This run uses the IHP SG13G2 PDK with a modified .lib file. The gates' delay, capacitance and power values were changed, so the results differ from those of the original IHP SG13G2. The other PDK files (.lef, .gds, wire RC) are unchanged.

===== config.mk =====
export PLATFORM = ihp-sg13g2
export DESIGN_NAME = alarm_manager_flat
export DESIGN_NICKNAME = d
export VERILOG_FILES = /design/src/rtl/alarm_manager_pkg.sv /design/src/rtl/alarm_manager_if.sv /design/src/rtl/alarm_manager_slot_bank.sv /design/src/rtl/alarm_manager.sv /design/src/flat_wrapper.sv
export SDC_FILE = /design/constraint.sdc
export NUM_CORES = 1
export LEC_CHECK = 0
export ABC_AREA = 1
export BUFFER_PORTS_ARGS = -buffer_cell sg13g2_buf_2
export CELL_PAD_IN_SITES_DETAIL_PLACEMENT = 0
export CELL_PAD_IN_SITES_GLOBAL_PLACEMENT = 1
export CORE_MARGIN = 22
export CORE_UTILIZATION = 45
export DETAILED_ROUTE_END_ITERATION = 8
export LIB_FILES = /design/modified/sg13g2_stdcell_typ_1p20V_25C.lib
export PLACE_DENSITY = 0.82
export SLEW_MARGIN = 5
export SYNTH_ARGS = -nofsm -noshare
export SYNTH_HDL_FRONTEND = slang
export SYNTH_SLANG_ARGS = --single-unit

===== constraint.sdc =====
create_clock -name clk -period 1.7 [get_ports clk]
set_clock_uncertainty 0.05 [all_clocks]
set_input_delay 0.17 -clock clk [delete_from_list [all_inputs] [get_ports clk]]
set_output_delay 0.17 -clock clk [all_outputs]
set_load 0.1 [all_outputs]

===== src/rtl/alarm_manager_pkg.sv =====
// clock_pkg: shared widths, slot record, reset alarm values and FSM encoding (SNOOZE only with ALARM_SNOOZE_EN)
package clock_pkg;
  localparam int HOUR_W = 5;
  localparam int MIN_W = 6;
  localparam int SEC_W = 6;
  localparam int NUM_ALARMS = 4;
  localparam int IDX_W = 2;
  localparam logic [HOUR_W-1:0] RST_HOUR0 = 5'd6;
  localparam logic [MIN_W-1:0] RST_MIN0 = 6'd0;
  typedef struct packed {
    logic [HOUR_W-1:0] hour;
    logic [MIN_W-1:0] min;
    logic en;
  } slot_t;
`ifdef ALARM_SNOOZE_EN
  typedef enum logic [1:0] {IDLE, RING, SNOOZE} state_t;
`else
  typedef enum logic {IDLE, RING} state_t;
`endif
endpackage


===== src/rtl/alarm_manager_if.sv =====
// alarm_manager_if: time, slot config, key and status bundle for alarm_manager
interface alarm_manager_if;
  import clock_pkg::*;
  logic tick_1hz;
  logic [HOUR_W-1:0] cur_hour, cfg_hour;
  logic [MIN_W-1:0] cur_min, cfg_min;
  logic [SEC_W-1:0] cur_sec;
  logic cfg_we, cfg_enable, key_off, key_snooze, beep, ringing;
  logic [IDX_W-1:0] cfg_idx, active_idx;
  logic [NUM_ALARMS-1:0] en_mask;
  modport master(
    output tick_1hz, cur_hour, cur_min, cur_sec, cfg_we, cfg_idx, cfg_hour, cfg_min, cfg_enable, key_off, key_snooze,
    input beep, ringing, active_idx, en_mask
  );
  modport slave(
    input tick_1hz, cur_hour, cur_min, cur_sec, cfg_we, cfg_idx, cfg_hour, cfg_min, cfg_enable, key_off, key_snooze,
    output beep, ringing, active_idx, en_mask
  );
endinterface


===== src/rtl/alarm_manager_slot_bank.sv =====
// alarm_slot_bank: alarm slot registers, range-checked writes and lowest-index match encoder
module alarm_slot_bank
  import clock_pkg::*;
#(
  parameter int N = NUM_ALARMS
) (
  input  logic clk,
  input  logic rst,
  input  logic we,
  input  logic [IDX_W-1:0] widx,
  input  logic [HOUR_W-1:0] whour,
  input  logic [MIN_W-1:0] wmin,
  input  logic wen,
  input  logic tick_d,
  input  logic [HOUR_W-1:0] hour,
  input  logic [MIN_W-1:0] min,
  input  logic [SEC_W-1:0] sec,
  output logic [N-1:0] en_mask,
  output logic wr_ok,
  output logic match_vld,
  output logic [IDX_W-1:0] match_idx
);
  slot_t slots [N];
  logic [N-1:0] hit;
  assign wr_ok = we && whour <= 5'd23 && wmin <= 6'd59;
  for (genvar g = 0; g < N; g++) begin : g_slot
    assign en_mask[g] = slots[g].en;
    assign hit[g] = tick_d && sec == '0 && slots[g].en && slots[g].hour == hour && slots[g].min == min;
  end
  // slot storage; an out-of-range write leaves every slot bit untouched
  always_ff @(posedge clk or negedge rst)
    if (!rst)
      for (int i = 0; i < N; i++) slots[i] <= (i == 0) ? '{RST_HOUR0, RST_MIN0, 1'b1} : '0;
    else if (wr_ok)
      slots[widx] <= '{whour, wmin, wen};
  // lowest index wins when several slots match the same second
  always_comb begin
    match_vld = 1'b0;
    match_idx = '0;
    for (int i = N - 1; i >= 0; i--)
      if (hit[i]) begin
        match_vld = 1'b1;
        match_idx = IDX_W'(i);
      end
  end
endmodule


===== src/rtl/alarm_manager.sv =====
// alarm_manager: alarm ring/snooze FSM over the slot bank; define ALARM_SNOOZE_EN to build snooze support
module alarm_manager
  import clock_pkg::*;
#(
  parameter int NUM_ALARMS = 4,
  parameter int RING_SECS = 60,
  parameter int SNOOZE_MIN = 5,
  parameter int MAX_SNOOZE = 3
) (
  input logic clk,
  input logic rst,
  alarm_manager_if.slave bus
);
  localparam int RW = $clog2(RING_SECS + 1);
  state_t state, state_nx;
  logic tick_d, match_vld, wr_ok, kill, stop;
  logic [IDX_W-1:0] match_idx, active_idx;
  logic [RW-1:0] ring_cnt;
  alarm_slot_bank #(.N(NUM_ALARMS)) u_bank (
    .clk(clk),
    .rst(rst),
    .we(bus.cfg_we),
    .widx(bus.cfg_idx),
    .whour(bus.cfg_hour),
    .wmin(bus.cfg_min),
    .wen(bus.cfg_enable),
    .tick_d(tick_d),
    .hour(bus.cur_hour),
    .min(bus.cur_min),
    .sec(bus.cur_sec),
    .en_mask(bus.en_mask),
    .wr_ok(wr_ok),
    .match_vld(match_vld),
    .match_idx(match_idx)
  );
  assign kill = wr_ok && bus.cfg_idx == active_idx && !bus.cfg_enable;
  assign stop = bus.key_off || kill;
`ifdef ALARM_SNOOZE_EN
  localparam int SW = $clog2(SNOOZE_MIN * 60 + 1);
  localparam int CW = $clog2(MAX_SNOOZE + 1);
  logic [SW-1:0] snz_timer;
  logic [CW-1:0] snooze_cnt;
  logic snz_go;
  assign snz_go = bus.key_snooze && snooze_cnt < CW'(MAX_SNOOZE);
  // snooze countdown and per-event snooze tally
  always_ff @(posedge clk or negedge rst)
    if (!rst) begin
      snz_timer <= '0;
      snooze_cnt <= '0;
    end else if (state == IDLE && match_vld)
      snooze_cnt <= '0;
    else if (state == RING && state_nx == SNOOZE) begin
      snz_timer <= SW'(SNOOZE_MIN * 60);
      snooze_cnt <= snooze_cnt + 1'b1;
    end else if (state == SNOOZE && bus.tick_1hz && snz_timer != '0)
      snz_timer <= snz_timer - 1'b1;
`else
  logic unused_snooze;
  assign unused_snooze = &{bus.key_snooze, SNOOZE_MIN[0], MAX_SNOOZE[0]};
`endif
  // state register
  always_ff @(posedge clk or negedge rst)
    if (!rst) state <= IDLE;
    else state <= state_nx;
  // next state; key_off and an enable-clearing write of the active slot beat everything else
  always_comb begin
    state_nx = state;
    case (state)
      IDLE: state_nx = match_vld ? RING : IDLE;
`ifdef ALARM_SNOOZE_EN
      RING: state_nx = (stop || ring_cnt == '0) ? IDLE : snz_go ? SNOOZE : RING;
      SNOOZE: state_nx = stop ? IDLE : snz_timer == '0 ? RING : SNOOZE;
`else
      RING: state_nx = (stop || ring_cnt == '0) ? IDLE : RING;
`endif
      default: state_nx = IDLE;
    endcase
  end
  // tick delay, event slot latch and ring countdown (reloaded on every entry to RING)
  always_ff @(posedge clk or negedge rst)
    if (!rst) begin
      tick_d <= 1'b0;
      active_idx <= '0;
      ring_cnt <= '0;
    end else begin
      tick_d <= bus.tick_1hz;
      if (state == IDLE && match_vld) active_idx <= match_idx;
      if (state_nx == RING && state != RING) ring_cnt <= RW'(RING_SECS);
      else if (state == RING && bus.tick_1hz && ring_cnt != '0) ring_cnt <= ring_cnt - 1'b1;
    end
  // outputs decode from state alone so reset silences the buzzer immediately
  always_comb begin
    bus.beep = state == RING;
    bus.ringing = state != IDLE;
    bus.active_idx = active_idx;
  end
endmodule


===== src/flat_wrapper.sv =====
// flat-port wrapper written by rule: the top's interface ports become plain ports
module alarm_manager_flat import clock_pkg::*;
#(
  parameter int NUM_ALARMS = 4,
  parameter int RING_SECS = 60,
  parameter int SNOOZE_MIN = 5,
  parameter int MAX_SNOOZE = 3
)
  (clk, rst, bus_tick_1hz, bus_cur_hour, bus_cur_min, bus_cur_sec, bus_cfg_we, bus_cfg_idx, bus_cfg_hour, bus_cfg_min, bus_cfg_enable, bus_key_off, bus_key_snooze, bus_beep, bus_ringing, bus_active_idx, bus_en_mask);
  alarm_manager_if bus_i ();
  input logic clk;
  input logic rst;
  input wire logic [$bits(bus_i.tick_1hz)-1:0] bus_tick_1hz;
  input wire logic [$bits(bus_i.cur_hour)-1:0] bus_cur_hour;
  input wire logic [$bits(bus_i.cur_min)-1:0] bus_cur_min;
  input wire logic [$bits(bus_i.cur_sec)-1:0] bus_cur_sec;
  input wire logic [$bits(bus_i.cfg_we)-1:0] bus_cfg_we;
  input wire logic [$bits(bus_i.cfg_idx)-1:0] bus_cfg_idx;
  input wire logic [$bits(bus_i.cfg_hour)-1:0] bus_cfg_hour;
  input wire logic [$bits(bus_i.cfg_min)-1:0] bus_cfg_min;
  input wire logic [$bits(bus_i.cfg_enable)-1:0] bus_cfg_enable;
  input wire logic [$bits(bus_i.key_off)-1:0] bus_key_off;
  input wire logic [$bits(bus_i.key_snooze)-1:0] bus_key_snooze;
  output wire logic [$bits(bus_i.beep)-1:0] bus_beep;
  output wire logic [$bits(bus_i.ringing)-1:0] bus_ringing;
  output wire logic [$bits(bus_i.active_idx)-1:0] bus_active_idx;
  output wire logic [$bits(bus_i.en_mask)-1:0] bus_en_mask;
  assign bus_i.tick_1hz = bus_tick_1hz;
  assign bus_i.cur_hour = bus_cur_hour;
  assign bus_i.cur_min = bus_cur_min;
  assign bus_i.cur_sec = bus_cur_sec;
  assign bus_i.cfg_we = bus_cfg_we;
  assign bus_i.cfg_idx = bus_cfg_idx;
  assign bus_i.cfg_hour = bus_cfg_hour;
  assign bus_i.cfg_min = bus_cfg_min;
  assign bus_i.cfg_enable = bus_cfg_enable;
  assign bus_i.key_off = bus_key_off;
  assign bus_i.key_snooze = bus_key_snooze;
  assign bus_beep = bus_i.beep;
  assign bus_ringing = bus_i.ringing;
  assign bus_active_idx = bus_i.active_idx;
  assign bus_en_mask = bus_i.en_mask;
  alarm_manager #(.NUM_ALARMS(NUM_ALARMS), .RING_SECS(RING_SECS), .SNOOZE_MIN(SNOOZE_MIN), .MAX_SNOOZE(MAX_SNOOZE)) u_core (.clk(clk), .rst(rst), .bus(bus_i));
endmodule

===== ihp-sg13g2_excerpts/config.mk =====
# From ihp-sg13g2/config.mk (excerpt)
# The design's config.mk overrides what is set with ?=.
export DONT_USE_CELLS += \
sg13g2_lgcp_1 \
sg13g2_sighold \
sg13g2_slgcp_1 \
sg13g2_dfrbp_2
export CORE_MARGIN ?= 17.5
export PLACE_DENSITY ?= 0.65
export MIN_ROUTING_LAYER    ?= Metal2
export MAX_ROUTING_LAYER    ?= Metal5

===== ihp-sg13g2_excerpts/tech.lef =====
# From ihp-sg13g2/lef/sg13g2_tech.lef (excerpt)
LAYER Metal2
  TYPE ROUTING ;
  DIRECTION VERTICAL ;
  PITCH 0.48 ;
  WIDTH 0.20 ;
END Metal2
LAYER Metal3
  TYPE ROUTING ;
  DIRECTION HORIZONTAL ;
  PITCH 0.42 ;
  WIDTH 0.20 ;
END Metal3
LAYER Metal4
  TYPE ROUTING ;
  DIRECTION VERTICAL ;
  PITCH 0.48 ;
  WIDTH 0.20 ;
END Metal4
LAYER Metal5
  TYPE ROUTING ;
  DIRECTION HORIZONTAL ;
  PITCH 0.42 ;
  WIDTH 0.20 ;
END Metal5
# From ihp-sg13g2/lef/sg13g2_stdcell.lef (excerpt)
SITE CoreSite
  CLASS CORE ;
  SIZE 0.48 BY 3.78 ;
END CoreSite

===== ihp-sg13g2_excerpts/setRC.tcl =====
# From ihp-sg13g2/setRC.tcl (excerpt)
# kohm/um and pF/um, for estimates until the routed wires are extracted.
set_layer_rc -layer Metal2 -resistance 2.53519E-03 -capacitance 1.69121E-04
set_layer_rc -layer Metal3 -resistance 1.54329E-03 -capacitance 1.82832E-04
set_layer_rc -layer Metal4 -resistance 6.31424E-04 -capacitance 1.66454E-04
set_layer_rc -layer Metal5 -resistance 6.84051E-04 -capacitance 8.57431E-05
set_wire_rc -signal -resistance 2.07259E-03 -capacitance 1.73072E-04
set_wire_rc -clock -resistance 2.48603E-03 -capacitance 1.44812E-04

===== ihp-sg13g2_excerpts/modified/cells.lib =====
/* modified .lib (not the original values) */
/* Excerpt of the modified library that the flow read. Cells: for some kinds of gate, the type with
   the most total area after synthesis. It also covers part of the worst setup path after layout.
   Some of that path's arcs have their delay table, with only the index points near the path's slews
   and loads. Further tables are examples, with their first few index points only. Everything else
   is left out. */
/* /design/modified/sg13g2_stdcell_typ_1p20V_25C.lib (modified) */
library (sg13g2_stdcell_typ_1p20V_25C) {
  delay_model : table_lookup;
  capacitive_load_unit (1,pf);
  leakage_power_unit : "1pW";
  time_unit : "1ns";
  voltage_unit : "1V";
  input_threshold_pct_fall : 50;
  input_threshold_pct_rise : 50;
  nom_voltage : 1.2;
  output_threshold_pct_fall : 50;
  output_threshold_pct_rise : 50;
  slew_lower_threshold_pct_fall : 20;
  slew_lower_threshold_pct_rise : 20;
  slew_upper_threshold_pct_fall : 80;
  slew_upper_threshold_pct_rise : 80;
  power_lut_template (POWER_7x7ds1) {
    variable_1 : input_transition_time;
    variable_2 : total_output_net_capacitance;
  }
  lu_table_template (TIMING_DELAY_7x7ds1) {
    variable_1 : input_net_transition;
    variable_2 : total_output_net_capacitance;
  }
  power_lut_template (passive_POWER_7x1ds1) {
    variable_1 : input_transition_time;
  }
  cell (sg13g2_a21oi_1) {
    area : 9.072;
    cell_leakage_power : 196.9;
    pin (Y) {
      direction : "output";
      function : "!((A1*A2)+B1)";
      timing () {
        related_pin : "A1";
        timing_sense : negative_unate;
        timing_type : combinational;
        cell_rise (TIMING_DELAY_7x7ds1) {
          index_1 ("0.0186, 0.0966");
          index_2 ("0.001, 0.0234");
          values ( \
            "0.0703653, 0.268054", \
            "0.108972, 0.316743" \
          );
        }
      }
    }
    pin (A1) {
      direction : "input";
      capacitance : 0.00271253;
      rise_capacitance : 0.00268733;
      fall_capacitance : 0.00273773;
    }
    pin (A2) {
      direction : "input";
      capacitance : 0.00274454;
      rise_capacitance : 0.00278624;
      fall_capacitance : 0.00270284;
    }
    pin (B1) {
      direction : "input";
      capacitance : 0.00259046;
      rise_capacitance : 0.00265392;
      fall_capacitance : 0.00252701;
    }
  }
  cell (sg13g2_buf_4) {
    area : 14.5152;
    cell_leakage_power : 465.549;
    pin (X) {
      direction : "output";
      function : "A";
      timing () {
        related_pin : "A";
        timing_sense : positive_unate;
        timing_type : combinational;
        cell_rise (TIMING_DELAY_7x7ds1) {
          index_1 ("0.0186, 0.0966, 0.174");
          index_2 ("0.001, 0.0936, 0.156");
          values ( \
            "0.0921215, 0.190414, 0.247642", \
            "0.146331, 0.24616, 0.303091", \
            "0.18469, 0.287734, 0.344445" \
          );
        }
      }
    }
    pin (A) {
      direction : "input";
      capacitance : 0.00462769;
      rise_capacitance : 0.004824;
      fall_capacitance : 0.00443139;
    }
  }
  cell (sg13g2_dfrbpq_1) {
    area : 48.9888;
    cell_leakage_power : 786.195;
    pin (Q) {
      direction : "output";
      function : "IQ";
      timing () {
        related_pin : "CLK";
        timing_sense : non_unate;
        timing_type : rising_edge;
        cell_rise (TIMING_DELAY_7x7ds1) {
          index_1 ("0.0186, 0.0966, 0.174");
          index_2 ("0.001, 0.0234, 0.039");
          values ( \
            "0.275109, 0.389939, 0.466175", \
            "0.341234, 0.457076, 0.533516", \
            "0.386412, 0.50204, 0.578461" \
          );
        }
      }
    }
    pin (CLK) {
      direction : "input";
      capacitance : 0.00321283;
      rise_capacitance : 0.00344445;
      fall_capacitance : 0.00294261;
      internal_power () {
        rise_power (passive_POWER_7x1ds1) {
          index_1 ("0.0186, 0.0966");
          values ( \
            "0.0115991, 0.0111935" \
          );
        }
      }
    }
    pin (D) {
      direction : "input";
      capacitance : 0.00164676;
      rise_capacitance : 0.00163505;
      fall_capacitance : 0.00165848;
    }
    pin (RESET_B) {
      direction : "input";
      capacitance : 0.00590053;
      rise_capacitance : 0.00591204;
      fall_capacitance : 0.00589092;
    }
    ff (IQ,IQN) {
      clear : "RESET_B'";
      clocked_on : "CLK";
      next_state : "D";
    }
  }
  cell (sg13g2_inv_1) {
    area : 5.4432;
    cell_leakage_power : 132.937;
    pin (Y) {
      direction : "output";
      function : "!(A)";
      timing () {
        related_pin : "A";
        timing_sense : negative_unate;
        timing_type : combinational;
        cell_rise (TIMING_DELAY_7x7ds1) {
          index_1 ("0.0186, 0.0966, 0.174");
          index_2 ("0.001, 0.0234, 0.039");
          values ( \
            "0.0201534, 0.083199, 0.125574", \
            "0.0390367, 0.124831, 0.168895", \
            "0.0484701, 0.157809, 0.207012" \
          );
        }
      }
    }
    pin (A) {
      direction : "input";
      capacitance : 0.00272408;
      rise_capacitance : 0.00277324;
      fall_capacitance : 0.00267492;
    }
  }
  cell (sg13g2_nand2_1) {
    area : 7.2576;
    cell_leakage_power : 93.4324;
    pin (Y) {
      direction : "output";
      function : "!(A*B)";
      internal_power () {
        related_pin : "B";
        rise_power (POWER_7x7ds1) {
          index_1 ("0.0186, 0.0966");
          index_2 ("0.001, 0.0234");
          values ( \
            "0.00157288, 0.00169185", \
            "0.00144987, 0.00158208" \
          );
        }
      }
    }
    pin (A) {
      direction : "input";
      capacitance : 0.00349198;
      rise_capacitance : 0.00354244;
      fall_capacitance : 0.00344151;
    }
    pin (B) {
      direction : "input";
      capacitance : 0.00360353;
      rise_capacitance : 0.0037462;
      fall_capacitance : 0.00346084;
    }
  }
  cell (sg13g2_nand2_2) {
    area : 10.8864;
    pin (Y) {
      direction : "output";
      function : "!(A*B)";
      timing () {
        related_pin : "A";
        timing_sense : negative_unate;
        timing_type : combinational;
        cell_fall (TIMING_DELAY_7x7ds1) {
          index_1 ("0.0186, 0.0966, 0.174");
          index_2 ("0.001, 0.0468, 0.078");
          values ( \
            "0.0283142, 0.131057, 0.198885", \
            "0.0496375, 0.173283, 0.241935", \
            "0.0616686, 0.20996, 0.282824" \
          );
        }
      }
      timing () {
        related_pin : "B";
        timing_sense : negative_unate;
        timing_type : combinational;
        cell_fall (TIMING_DELAY_7x7ds1) {
          index_1 ("0.0186, 0.0966, 0.174");
          index_2 ("0.001, 0.0468");
          values ( \
            "0.0342106, 0.135849", \
            "0.0585026, 0.173556", \
            "0.0721408, 0.205737" \
          );
        }
      }
    }
    pin (A) {
      direction : "input";
      capacitance : 0.00676586;
      rise_capacitance : 0.00687791;
      fall_capacitance : 0.00665383;
    }
    pin (B) {
      direction : "input";
      capacitance : 0.00691289;
      rise_capacitance : 0.0072023;
      fall_capacitance : 0.00662348;
    }
  }
  cell (sg13g2_nand2b_1) {
    area : 9.072;
    pin (Y) {
      direction : "output";
      function : "!(!A_N*B)";
      timing () {
        related_pin : "B";
        timing_sense : negative_unate;
        timing_type : combinational;
        cell_fall (TIMING_DELAY_7x7ds1) {
          index_1 ("0.0186, 0.0966");
          index_2 ("0.001, 0.0234");
          values ( \
            "0.0386125, 0.135156", \
            "0.0623925, 0.171325" \
          );
        }
      }
    }
    pin (A_N) {
      direction : "input";
      capacitance : 0.00271304;
      rise_capacitance : 0.00274924;
      fall_capacitance : 0.00267683;
    }
    pin (B) {
      direction : "input";
      capacitance : 0.0036607;
      rise_capacitance : 0.00380389;
      fall_capacitance : 0.00351752;
    }
  }
  cell (sg13g2_nor2_1) {
    area : 7.2576;
    cell_leakage_power : 112.776;
    pin (Y) {
      direction : "output";
      function : "!(A+B)";
    }
    pin (A) {
      direction : "input";
      capacitance : 0.00273661;
      rise_capacitance : 0.00271096;
      fall_capacitance : 0.00276226;
    }
    pin (B) {
      direction : "input";
      capacitance : 0.00262715;
      rise_capacitance : 0.00269349;
      fall_capacitance : 0.00256081;
    }
  }
  cell (sg13g2_nor2_2) {
    area : 10.8864;
    pin (Y) {
      direction : "output";
      function : "!(A+B)";
      timing () {
        related_pin : "A";
        timing_sense : negative_unate;
        timing_type : combinational;
        cell_rise (TIMING_DELAY_7x7ds1) {
          index_1 ("0.0966, 0.174");
          index_2 ("0.001, 0.0234");
          values ( \
            "0.0922103, 0.20124", \
            "0.109648, 0.236273" \
          );
        }
      }
    }
    pin (A) {
      direction : "input";
      capacitance : 0.00522299;
      rise_capacitance : 0.00518184;
      fall_capacitance : 0.00526414;
    }
    pin (B) {
      direction : "input";
      capacitance : 0.00504389;
      rise_capacitance : 0.00517601;
      fall_capacitance : 0.00491176;
    }
  }
  cell (sg13g2_o21ai_1) {
    area : 9.072;
    cell_leakage_power : 225.419;
    pin (Y) {
      direction : "output";
      function : "!((A1+A2)*B1)";
      timing () {
        related_pin : "A1";
        timing_sense : negative_unate;
        timing_type : combinational;
        cell_rise (TIMING_DELAY_7x7ds1) {
          index_1 ("0.0186, 0.0966, 0.174");
          index_2 ("0.001, 0.0234");
          values ( \
            "0.110957, 0.371221", \
            "0.158278, 0.425013", \
            "0.189047, 0.47105" \
          );
        }
      }
      internal_power () {
        related_pin : "B1";
        rise_power (POWER_7x7ds1) {
          index_1 ("0.0186, 0.0966");
          index_2 ("0.001, 0.0234, 0.039");
          values ( \
            "0.00131187, 0.00170969, 0.00170378", \
            "0.00119306, 0.00152686, 0.00155704" \
          );
        }
      }
    }
    pin (A1) {
      direction : "input";
      capacitance : 0.00360756;
      rise_capacitance : 0.00370667;
      fall_capacitance : 0.00350844;
    }
    pin (A2) {
      direction : "input";
      capacitance : 0.00357444;
      rise_capacitance : 0.00377447;
      fall_capacitance : 0.00337442;
    }
    pin (B1) {
      direction : "input";
      capacitance : 0.0034343;
      rise_capacitance : 0.00353059;
      fall_capacitance : 0.00333801;
    }
  }
  cell (sg13g2_or2_1) {
    area : 9.072;
    cell_leakage_power : 152.81;
    pin (X) {
      direction : "output";
      function : "(A+B)";
      timing () {
        related_pin : "A";
        timing_sense : positive_unate;
        timing_type : combinational;
        cell_rise (TIMING_DELAY_7x7ds1) {
          index_1 ("0.0186, 0.0966, 0.174");
          index_2 ("0.001, 0.0234");
          values ( \
            "0.0901867, 0.195746", \
            "0.149649, 0.256045", \
            "0.187995, 0.295782" \
          );
        }
      }
    }
    pin (A) {
      direction : "input";
      capacitance : 0.00234531;
      rise_capacitance : 0.00233634;
      fall_capacitance : 0.00235428;
    }
    pin (B) {
      direction : "input";
      capacitance : 0.00218226;
      rise_capacitance : 0.00223151;
      fall_capacitance : 0.00213301;
    }
  }
  cell (sg13g2_xnor2_1) {
    area : 14.5152;
    cell_leakage_power : 222.034;
    pin (Y) {
      direction : "output";
      function : "!(A^B)";
      timing () {
        related_pin : "A";
        timing_sense : non_unate;
        timing_type : combinational;
        cell_rise (TIMING_DELAY_7x7ds1) {
          index_1 ("0.0186, 0.0966, 0.174");
          index_2 ("0.001, 0.0234");
          values ( \
            "0.0854019, 0.292672", \
            "0.128642, 0.343175", \
            "0.155504, 0.386796" \
          );
        }
      }
    }
    pin (A) {
      direction : "input";
      capacitance : 0.00590288;
      rise_capacitance : 0.00593773;
      fall_capacitance : 0.00586803;
    }
    pin (B) {
      direction : "input";
      capacitance : 0.00534273;
      rise_capacitance : 0.00536509;
      fall_capacitance : 0.00532036;
    }
  }
}

(results with the modified .lib)
## Word-level counts from Yosys, hierarchy flattened

Index checks and enable logic that the tools add are counted.

- Memories kept: 0
- Output and inout port bits: 8
- RAM bits: 0
- Word-level logic and storage cells: 77
- Bits in latches: 0
- Flip-flop bits (word level): 58
- Bits in read-only memories: 0

- Muxes and demuxes: 16
- Bitwise gates (word level): 2
- Eq/ne operators: 9
- $add $sub $neg: 1
- Reductions and logical operators: 29
- Divide/modulo/power cells: 0
- Shift operators: 0
- Order comparisons: 4
- $mul: 0

Operators by type and width:

| cell | number |
|---|---|
| $bwmux 48 | 1 |
| $demux 12 s2 | 1 |
| $eq 6x6->1 | 4 |
| $logic_and 1x1->1 | 22 |
| $eq 5x5->1 | 4 |
| $logic_not 6->1 | 2 |
| $mux 12 | 1 |
| $mux 6 | 2 |
| $mux 2 | 4 |
| $le 6x6->1 const B | 1 |
| $mux 1 | 6 |
| $reduce_bool 6->1 | 1 |
| $sub 6x1->6 const B | 1 |
| $le 5x5->1 const B | 1 |
| $ge 3x3->1 const B | 1 |
| $lt 3x1->1 const B | 1 |
| $not 2->3 | 1 |
| $eq 2x2->1 | 1 |
| $logic_or 1x1->1 | 2 |
| $pmux 1 s2 | 1 |
| $reduce_bool 2->1 | 1 |
| $logic_not 1->1 | 1 |
| $not 1->1 | 1 |

## Depth between registers and ports, before layout

- Word-level depth: 13
- Depth in mapped cells: 15
- Gate-level depth less buffers: 15

## Cells and area by module

From an unflattened synthesis, not the netlist that was laid out.

- Cell total of the unflattened synthesis: 506
- Area, all modules: 6381.2 µm²

Modules (own cells, without submodules):

| module | cells each | instances | seq. area each (µm²) | area each (µm²) |
|---|---|---|---|---|
| alarm_slot_bank | 441 | 1 | 2351.5 | 5410.5 |
| alarm_manager | 65 | 1 | 489.9 | 970.7 |

## Worst setup path before layout

OpenSTA, ideal clock, no wires.

- Path kind: register -> register
- From: reg u_core.state (netlist: u_core.bus.beep)
- To: reg u_core.ring_cnt[1]
- Data arrival time: 1550 ps
- Library setup time: 202 ps
- Path buffers: 0
- Clock period less this slack: 1802 ps
- Cell stages (with the launch flop): 7
- Setup slack: -102 ps
- Required time: 1448 ps
- Cells stage by stage: dfrbpq_1 -> nand3_1 -> or2_1 -> nand2_1 -> nand2_1 -> nand2_2 -> inv_2

- Longest elaborated chain between the ends: 4

RTL lines:

| item | RTL line | text |
|---|---|---|
| start, declared | alarm_manager.sv:15 | `state_t state, state_nx;` |
| start signal, assigned | alarm_manager.sv:64 | `else state <= state_nx;` |
| $not 1->1 | alarm_manager.sv:68, alarm_manager.sv:88 |  |
| $pmux 1 s2 | alarm_manager.sv:68 | `case (state)` |
| $logic_and 1x1->1 | alarm_manager.sv:88 | `if (state_nx == RING && state != RING) ring_cnt <= RW'(RING_SECS);` |
| $mux 6 / $reduce_bool 2->1 (equally long branches) | -- |  |
| end signal, assigned | alarm_manager.sv:88 |  |
| end signal, assigned | alarm_manager.sv:89 | `else if (state == RING && bus.tick_1hz && ring_cnt != '0) ring_cnt <= ring_cnt - 1'b1;` |
| end, declared | alarm_manager.sv:18 | `logic [RW-1:0] ring_cnt;` |

Parallel ways exist; a longest one is shown, timed or not.
A chain may end at the register's enable or synchronous reset.

## Worst setup path after layout

- From: reg u_core.u_bank.slots[11] (netlist name)
- To: reg u_core.ring_cnt[4]

- Longest elaborated chain between the ends: 11

RTL lines:

| item | RTL line | text |
|---|---|---|
| start, declared | alarm_manager_slot_bank.sv:23 | `slot_t slots [N];` |
| start signal, assigned by index | alarm_manager_slot_bank.sv:35 | `slots[widx] <= '{whour, wmin, wen};` |
| $eq 5x5->1 * | alarm_manager_slot_bank.sv:28 | `assign hit[g] = tick_d && sec == '0 && slots[g].en && slots[g].hour == hour && slots[g].min == min;` |
| $logic_and 1x1->1 * (2 in a row) | alarm_manager_slot_bank.sv:28 |  |
| $mux 1 * (4 in a row) | alarm_manager_slot_bank.sv:41 | `if (hit[i]) begin` |
| $mux 1 * | alarm_manager.sv:69 | `IDLE: state_nx = match_vld ? RING : IDLE;` |
| $pmux 1 s2 * | alarm_manager.sv:68 |  |
| $logic_and 1x1->1 * | alarm_manager.sv:88 |  |
| $mux 6 / $reduce_bool 2->1 (equally long branches) | -- |  |

Mark *: on every way between the ends. The rest lies on a longest branch, timed or not.

## Cells and area after synthesis, for the excerpt's cell types

Cells by type:

| cell | number | area (µm²) |
|---|---|---|
| dfrbpq_1 | 58 | 2841.4 |
| nand2_1 | 171 | 1241.0 |
| o21ai_1 | 38 | 344.7 |
| inv_1 | 59 | 321.1 |
| nand2b_1 | 34 | 308.4 |
| nor2_1 | 28 | 203.2 |
| nand2_2 | 11 | 119.8 |
| buf_4 | 8 | 116.1 |
| a21oi_1 | 11 | 99.8 |
| nor2_2 | 4 | 43.5 |
| xnor2_1 | 2 | 29.0 |
| or2_1 | 1 | 9.1 |
| types not in the excerpt (8) | 46 | 424.6 |
| total | 471 | 6101.8 |

## Cell delays on the worst setup path of the routed design

Extracted parasitics: loads include the wires, and delays are computed at the effective capacitance, not at the whole load.

- Path kind: register -> register
- Launch clock arrival: 0.4990 ns

Arc by arc:

| cell | arc | edge in and out | input wire delay (ns) | input transition (ns) | load (pF) | cell delay (ns) | arrival at the output (ns) |
|---|---|---|---|---|---|---|---|
| dfrbpq_1 | CLK to Q | rise to rise | 0.0000 | 0.0492 | 0.0084 | 0.3388 | 0.8378 |
| inv_1 | A to Y | rise to fall | 0.0001 | 0.0771 | 0.0093 | 0.0601 | 0.8980 |
| nand2_1 | A to Y | fall to rise | 0.0000 | 0.0437 | 0.0060 | 0.0462 | 0.9443 |
| nand2_1 | A to Y | rise to fall | 0.0001 | 0.0461 | 0.0033 | 0.0496 | 0.9940 |
| inv_1 | A to Y | fall to rise | 0.0000 | 0.0364 | 0.0046 | 0.0355 | 1.0295 |
| nand2_1 | A to Y | rise to fall | 0.0000 | 0.0289 | 0.0191 | 0.1130 | 1.1425 |
| nor2_2 | A to Y | fall to rise | 0.0006 | 0.1198 | 0.0112 | 0.1495 | 1.2926 |
| nand2_2 | B to Y | rise to fall | 0.0002 | 0.1035 | 0.0172 | 0.1009 | 1.3936 |
| inv_1 | A to Y | fall to rise | 0.0003 | 0.0847 | 0.0045 | 0.0490 | 1.4429 |
| nand2b_1 | B to Y | rise to fall | 0.0000 | 0.0377 | 0.0041 | 0.0581 | 1.5010 |
| nand2_1 | A to Y | fall to rise | 0.0000 | 0.0425 | 0.0079 | 0.0518 | 1.5529 |
| nand2_2 | A to Y | rise to fall | 0.0001 | 0.0518 | 0.0170 | 0.0764 | 1.6294 |
| nand2_2 | B to Y | fall to rise | 0.0001 | 0.0672 | 0.0164 | 0.0670 | 1.6965 |
| inv_4 | A to Y | rise to fall | 0.0001 | 0.0538 | 0.0418 | 0.0523 | 1.7490 |
| nand3_1 | A to Y | fall to rise | 0.0007 | 0.0430 | 0.0030 | 0.0402 | 1.7898 |

- Data arrival time: 1.7899 ns
- Required time: 1.9402 ns
- Setup slack: 0.1503 ns

(results with the modified .lib)
==> impl_metrics.json <==
{
  "final_area_sq_um": 7290,
  "detail-route-antenna-nets": 0,
  "grt_antenna_before_repair": 0,
  "via_count": 3000,
  "path_clk_slew_ps": 50,
  "wl_metal4_microns": 238,
  "synth_comb_area_leader": "simple AND/OR/NAND/NOR gates",
  "grt_pass1_vias": 3157,
  "grt.total_usage_pct": 6.86,
  "grt_pass1_wl_microns": 19700,
  "holdPathEnd": "u_core.u_bank.slots[6]",
  "comb_power_share_pct": 13.4,
  "grt-ovfl-total": 0,
  "ys_top_cells_by_area": "dfrbpq_1, nand2_1, o21ai_1",
  "status": "finished with violations",
  "path_max_fanout": 7,
  "crit_required_ps": 1940,
  "dieArea_sq_um": 25700,
  "leakagePower_uw": 0.478,
  "synth_cell_types": 20,
  "tightest_slew_ps": 326,
  "rr_startpoint": "u_core.u_bank.slots[11]",
  "finalHoldViolCount": 0,
  "critPathLaunchType": "flop",
  "post-cts-setup-buffer-count": 0,
  "yosysTopAreaCellShare_pct": 46.6,
  "root_buffer": "buf_4",
  "final_cells": 572,
  "drtIter0Drc": 141,
  "yosys_warnings": 1,
  "crit_type": "flop to flop",
  "metal2_length_microns": 6770,
  "crit_arrival_ps": 1790,
  "fp.dieH_microns": 160,
  "drive_above_1_share_pct": 20.1,
  "routabilityCongestion": 0.510,
  "grt_use_metal2_pct": 17.3,
  "io_buffers": 43,
  "post-synth-top-count-cell": "nand2_1",
  "period_share_pct": 91.2,
  "place_inst": 526,
  "syn_area_per_cell_sq_um": 13.0,
  "route.detailed.drc": 0,
  "violations": "fanout limit",
  "num_tap_cells": 0,
  "slew_viol_final": 0,
  "vias_per_cell": 5.24,
  "clk_path_buf_depth": 2,
  "synthXorXnorAreaFrac_pct": 0.476,
  "synth-simple-area-share_pct": 35.8,
  "ir_drop_mv": 11.6,
  "synth_compound_area_share_pct": 7.29,
  "fmax_ghz": 0.645,
  "cts.sinks": 58,
  "cts.htree.levels": 4,
  "ys_ff_latch": 58,
  "place_area_sq_um": 6550,
  "clk_latency_ps": 500,
  "dp_hpwl_microns": 9650,
  "cts_tree": "done",
  "synth_cells": 471,
  "routed_wl_microns": 12300,
  "pwr-share-clk_pct": 29.6,
  "finalNetCount": 596,
  "synthMuxAreaShare_pct": 0,
  "r2r_setup_slack_ps": 150,
  "max_cap_viol_count": 0,
  "seq_area_frac_synth_pct": 46.6,
  "min_path_cells": 3,
  "end_kind": "flop",
  "top_usage_layer": "Metal2",
  "finalSetupViolCount": 0,
  "worstReg2RegEnd": "u_core.ring_cnt[4]",
  "internal-power_uw": 3090,
  "seq_power_share_pct": 57.0,
  "utilization_pct": 55.3,
  "r2r_cells": 14,
  "swShare_pct": 23.5,
  "p_switching_uw": 952,
  "gr-usage-metal4_pct": 0.318,
  "grt_max_degree": 17,
  "syn_nets": 508,
  "cts_buffers": 17,
  "syn_area_sq_um": 6100,
  "initial_core_util_pct": 46.3,
  "ys.flop_type": "dfrbpq_1",
  "power_per_cell_area_nw_per_um2": 555,
  "die_x_microns": 160,
  "fill_cells": 798,
  "ys_top_cells_by_count": "nand2_1, inv_1, dfrbpq_1",
  "min_from": "bus_cfg_idx[1]",
  "wl_metal3_microns": 5300,
  "pin_count": 45,
  "wl_per_cell_microns": 21.5,
  "fp-row-count": 30,
  "hold_class": "input pin to flop",
  "finalCriticalPeriod_ps": 1550,
  "syn_to_final_growth_pct": 19.4,
  "drv_fanout": 1,
  "diodes": 0,
  "first_pass_iters": 4,
  "holdWs_ps": 11.6,
  "relSlewSlack_pct": 87.0,
  "yosysTopAreaCell": "dfrbpq_1",
  "coreArea_sq_um": 13200,
  "grt.metal3_usage_pct": 10.6
}
cells by family after synthesis:
kind of cell	Yosys count
AND/OR/NAND/NOR	274
buffers and inverters	88
flip-flops	58
AO/OA/AOI/OAI	49
XOR/XNOR	2
critical path, cell delays in order, from the launching register on:
cell      delay (ps)
dfrbpq_1         340
inv_1             60
nand2_1           50
nand2_1           50
inv_1             40
nand2_1          110
nor2_2           150
nand2_2          100
inv_1             50
nand2b_1          60
nand2_1           50
nand2_2           80
nand2_2           70
inv_4             50
nand3_1           40
layout by cell type, fill, tap and decap left out:
cell type      count
a21oi_1           11
buf_1             16
buf_2             58
buf_4              3
buf_8             16
dfrbpq_1          56
dfrbpq_2           2
dlygate4sd3_1     14
inv_1             68
inv_2             12
inv_4              2
nand2_1          170
nand2_2           12
nand2b_1          34
nand2b_2           4
nand3_1           16
nand3b_1           2
nand4_1            3
nor2_1            26
nor2_2             6
o21ai_1           38
or2_1              1
xnor2_1            2
power groups by stage:
stage	sequential [uW]	clock, uW	combinational (uW)
6_report	2300	1200	542
5_1_grt	2320	1290	611
4_1_cts	2300	1220	545
3_5_place_dp	2330	0	526
3_3_place_gp	2320	0	512
2_1_floorplan	2300	0	371
worst max-delay path by stage:
stage / slack, ps / startpoint / cells after the start / to
CTS: 130 / u_core.u_bank.slots[11] / 14 / u_core.bus.active_idx[0]
finish: 150 / u_core.u_bank.slots[11] / 14 / u_core.ring_cnt[4]
detailed placement: 140 / bus_cfg_hour[3] / 9 / u_core.u_bank.slots[7]
floorplan: 20 / u_core.bus.active_idx[1] / 4 / u_core.bus.beep
global route: -0.4 / u_core.u_bank.slots[11] / 14 / u_core.bus.active_idx[0]
global placement: 180 / bus_cfg_hour[3] / 8 / u_core.u_bank.slots[41]
cell type report:
cell class | count | area (sq um) | area share, %
Multi-Input combinational cell | 325 | 2670 | 36.7
Clock buffer | 23 | 446 | 6.13
Sequential cell | 58 | 2840 | 39.0
Inverter | 73 | 430 | 5.90
Clock inverter | 9 | 49.0 | 0.672
Timing Repair Buffer | 84 | 846 | 11.6
per-stage QoR:
| step | worst slack [ps] | TNS (ps) | power, uW |
|---|---|---|---|
| 6_report | 150 | 0 | 4040 |
| 5_1_grt | -0.427 | -0.427 | 4220 |
| 4_1_cts | 135 | 0 | 4070 |
| 3_5_place_dp | 142 | 0 | 2850 |
| 3_3_place_gp | 181 | 0 | 2840 |
| 2_1_floorplan | 19.1 | 0 | 2670 |
state kept, by name (all words and copies together), names as in the netlist:
register / count
u_core.tick_d: 1
u_core.u_bank.en_mask: 4
u_core.bus.active_idx: 2
u_core.u_bank.slots: 44
u_core.ring_cnt: 6
u_core.bus.beep: 1
routing by layer:
metal	vias up	part of all wire, %
Metal1	1654	-
Metal2	1311	55
Metal3	35	43
Metal4	0	1.9
Metal5	-	0
what timing repair did:
action | CTS | global route
endpoints found under the hold margin | 44 | 0
hold buffers | 14 | 0
setup endpoints to repair | 0 | 8
gates resized for setup | 0 | 4
Note: power is estimated with default switching activity, not from simulation.
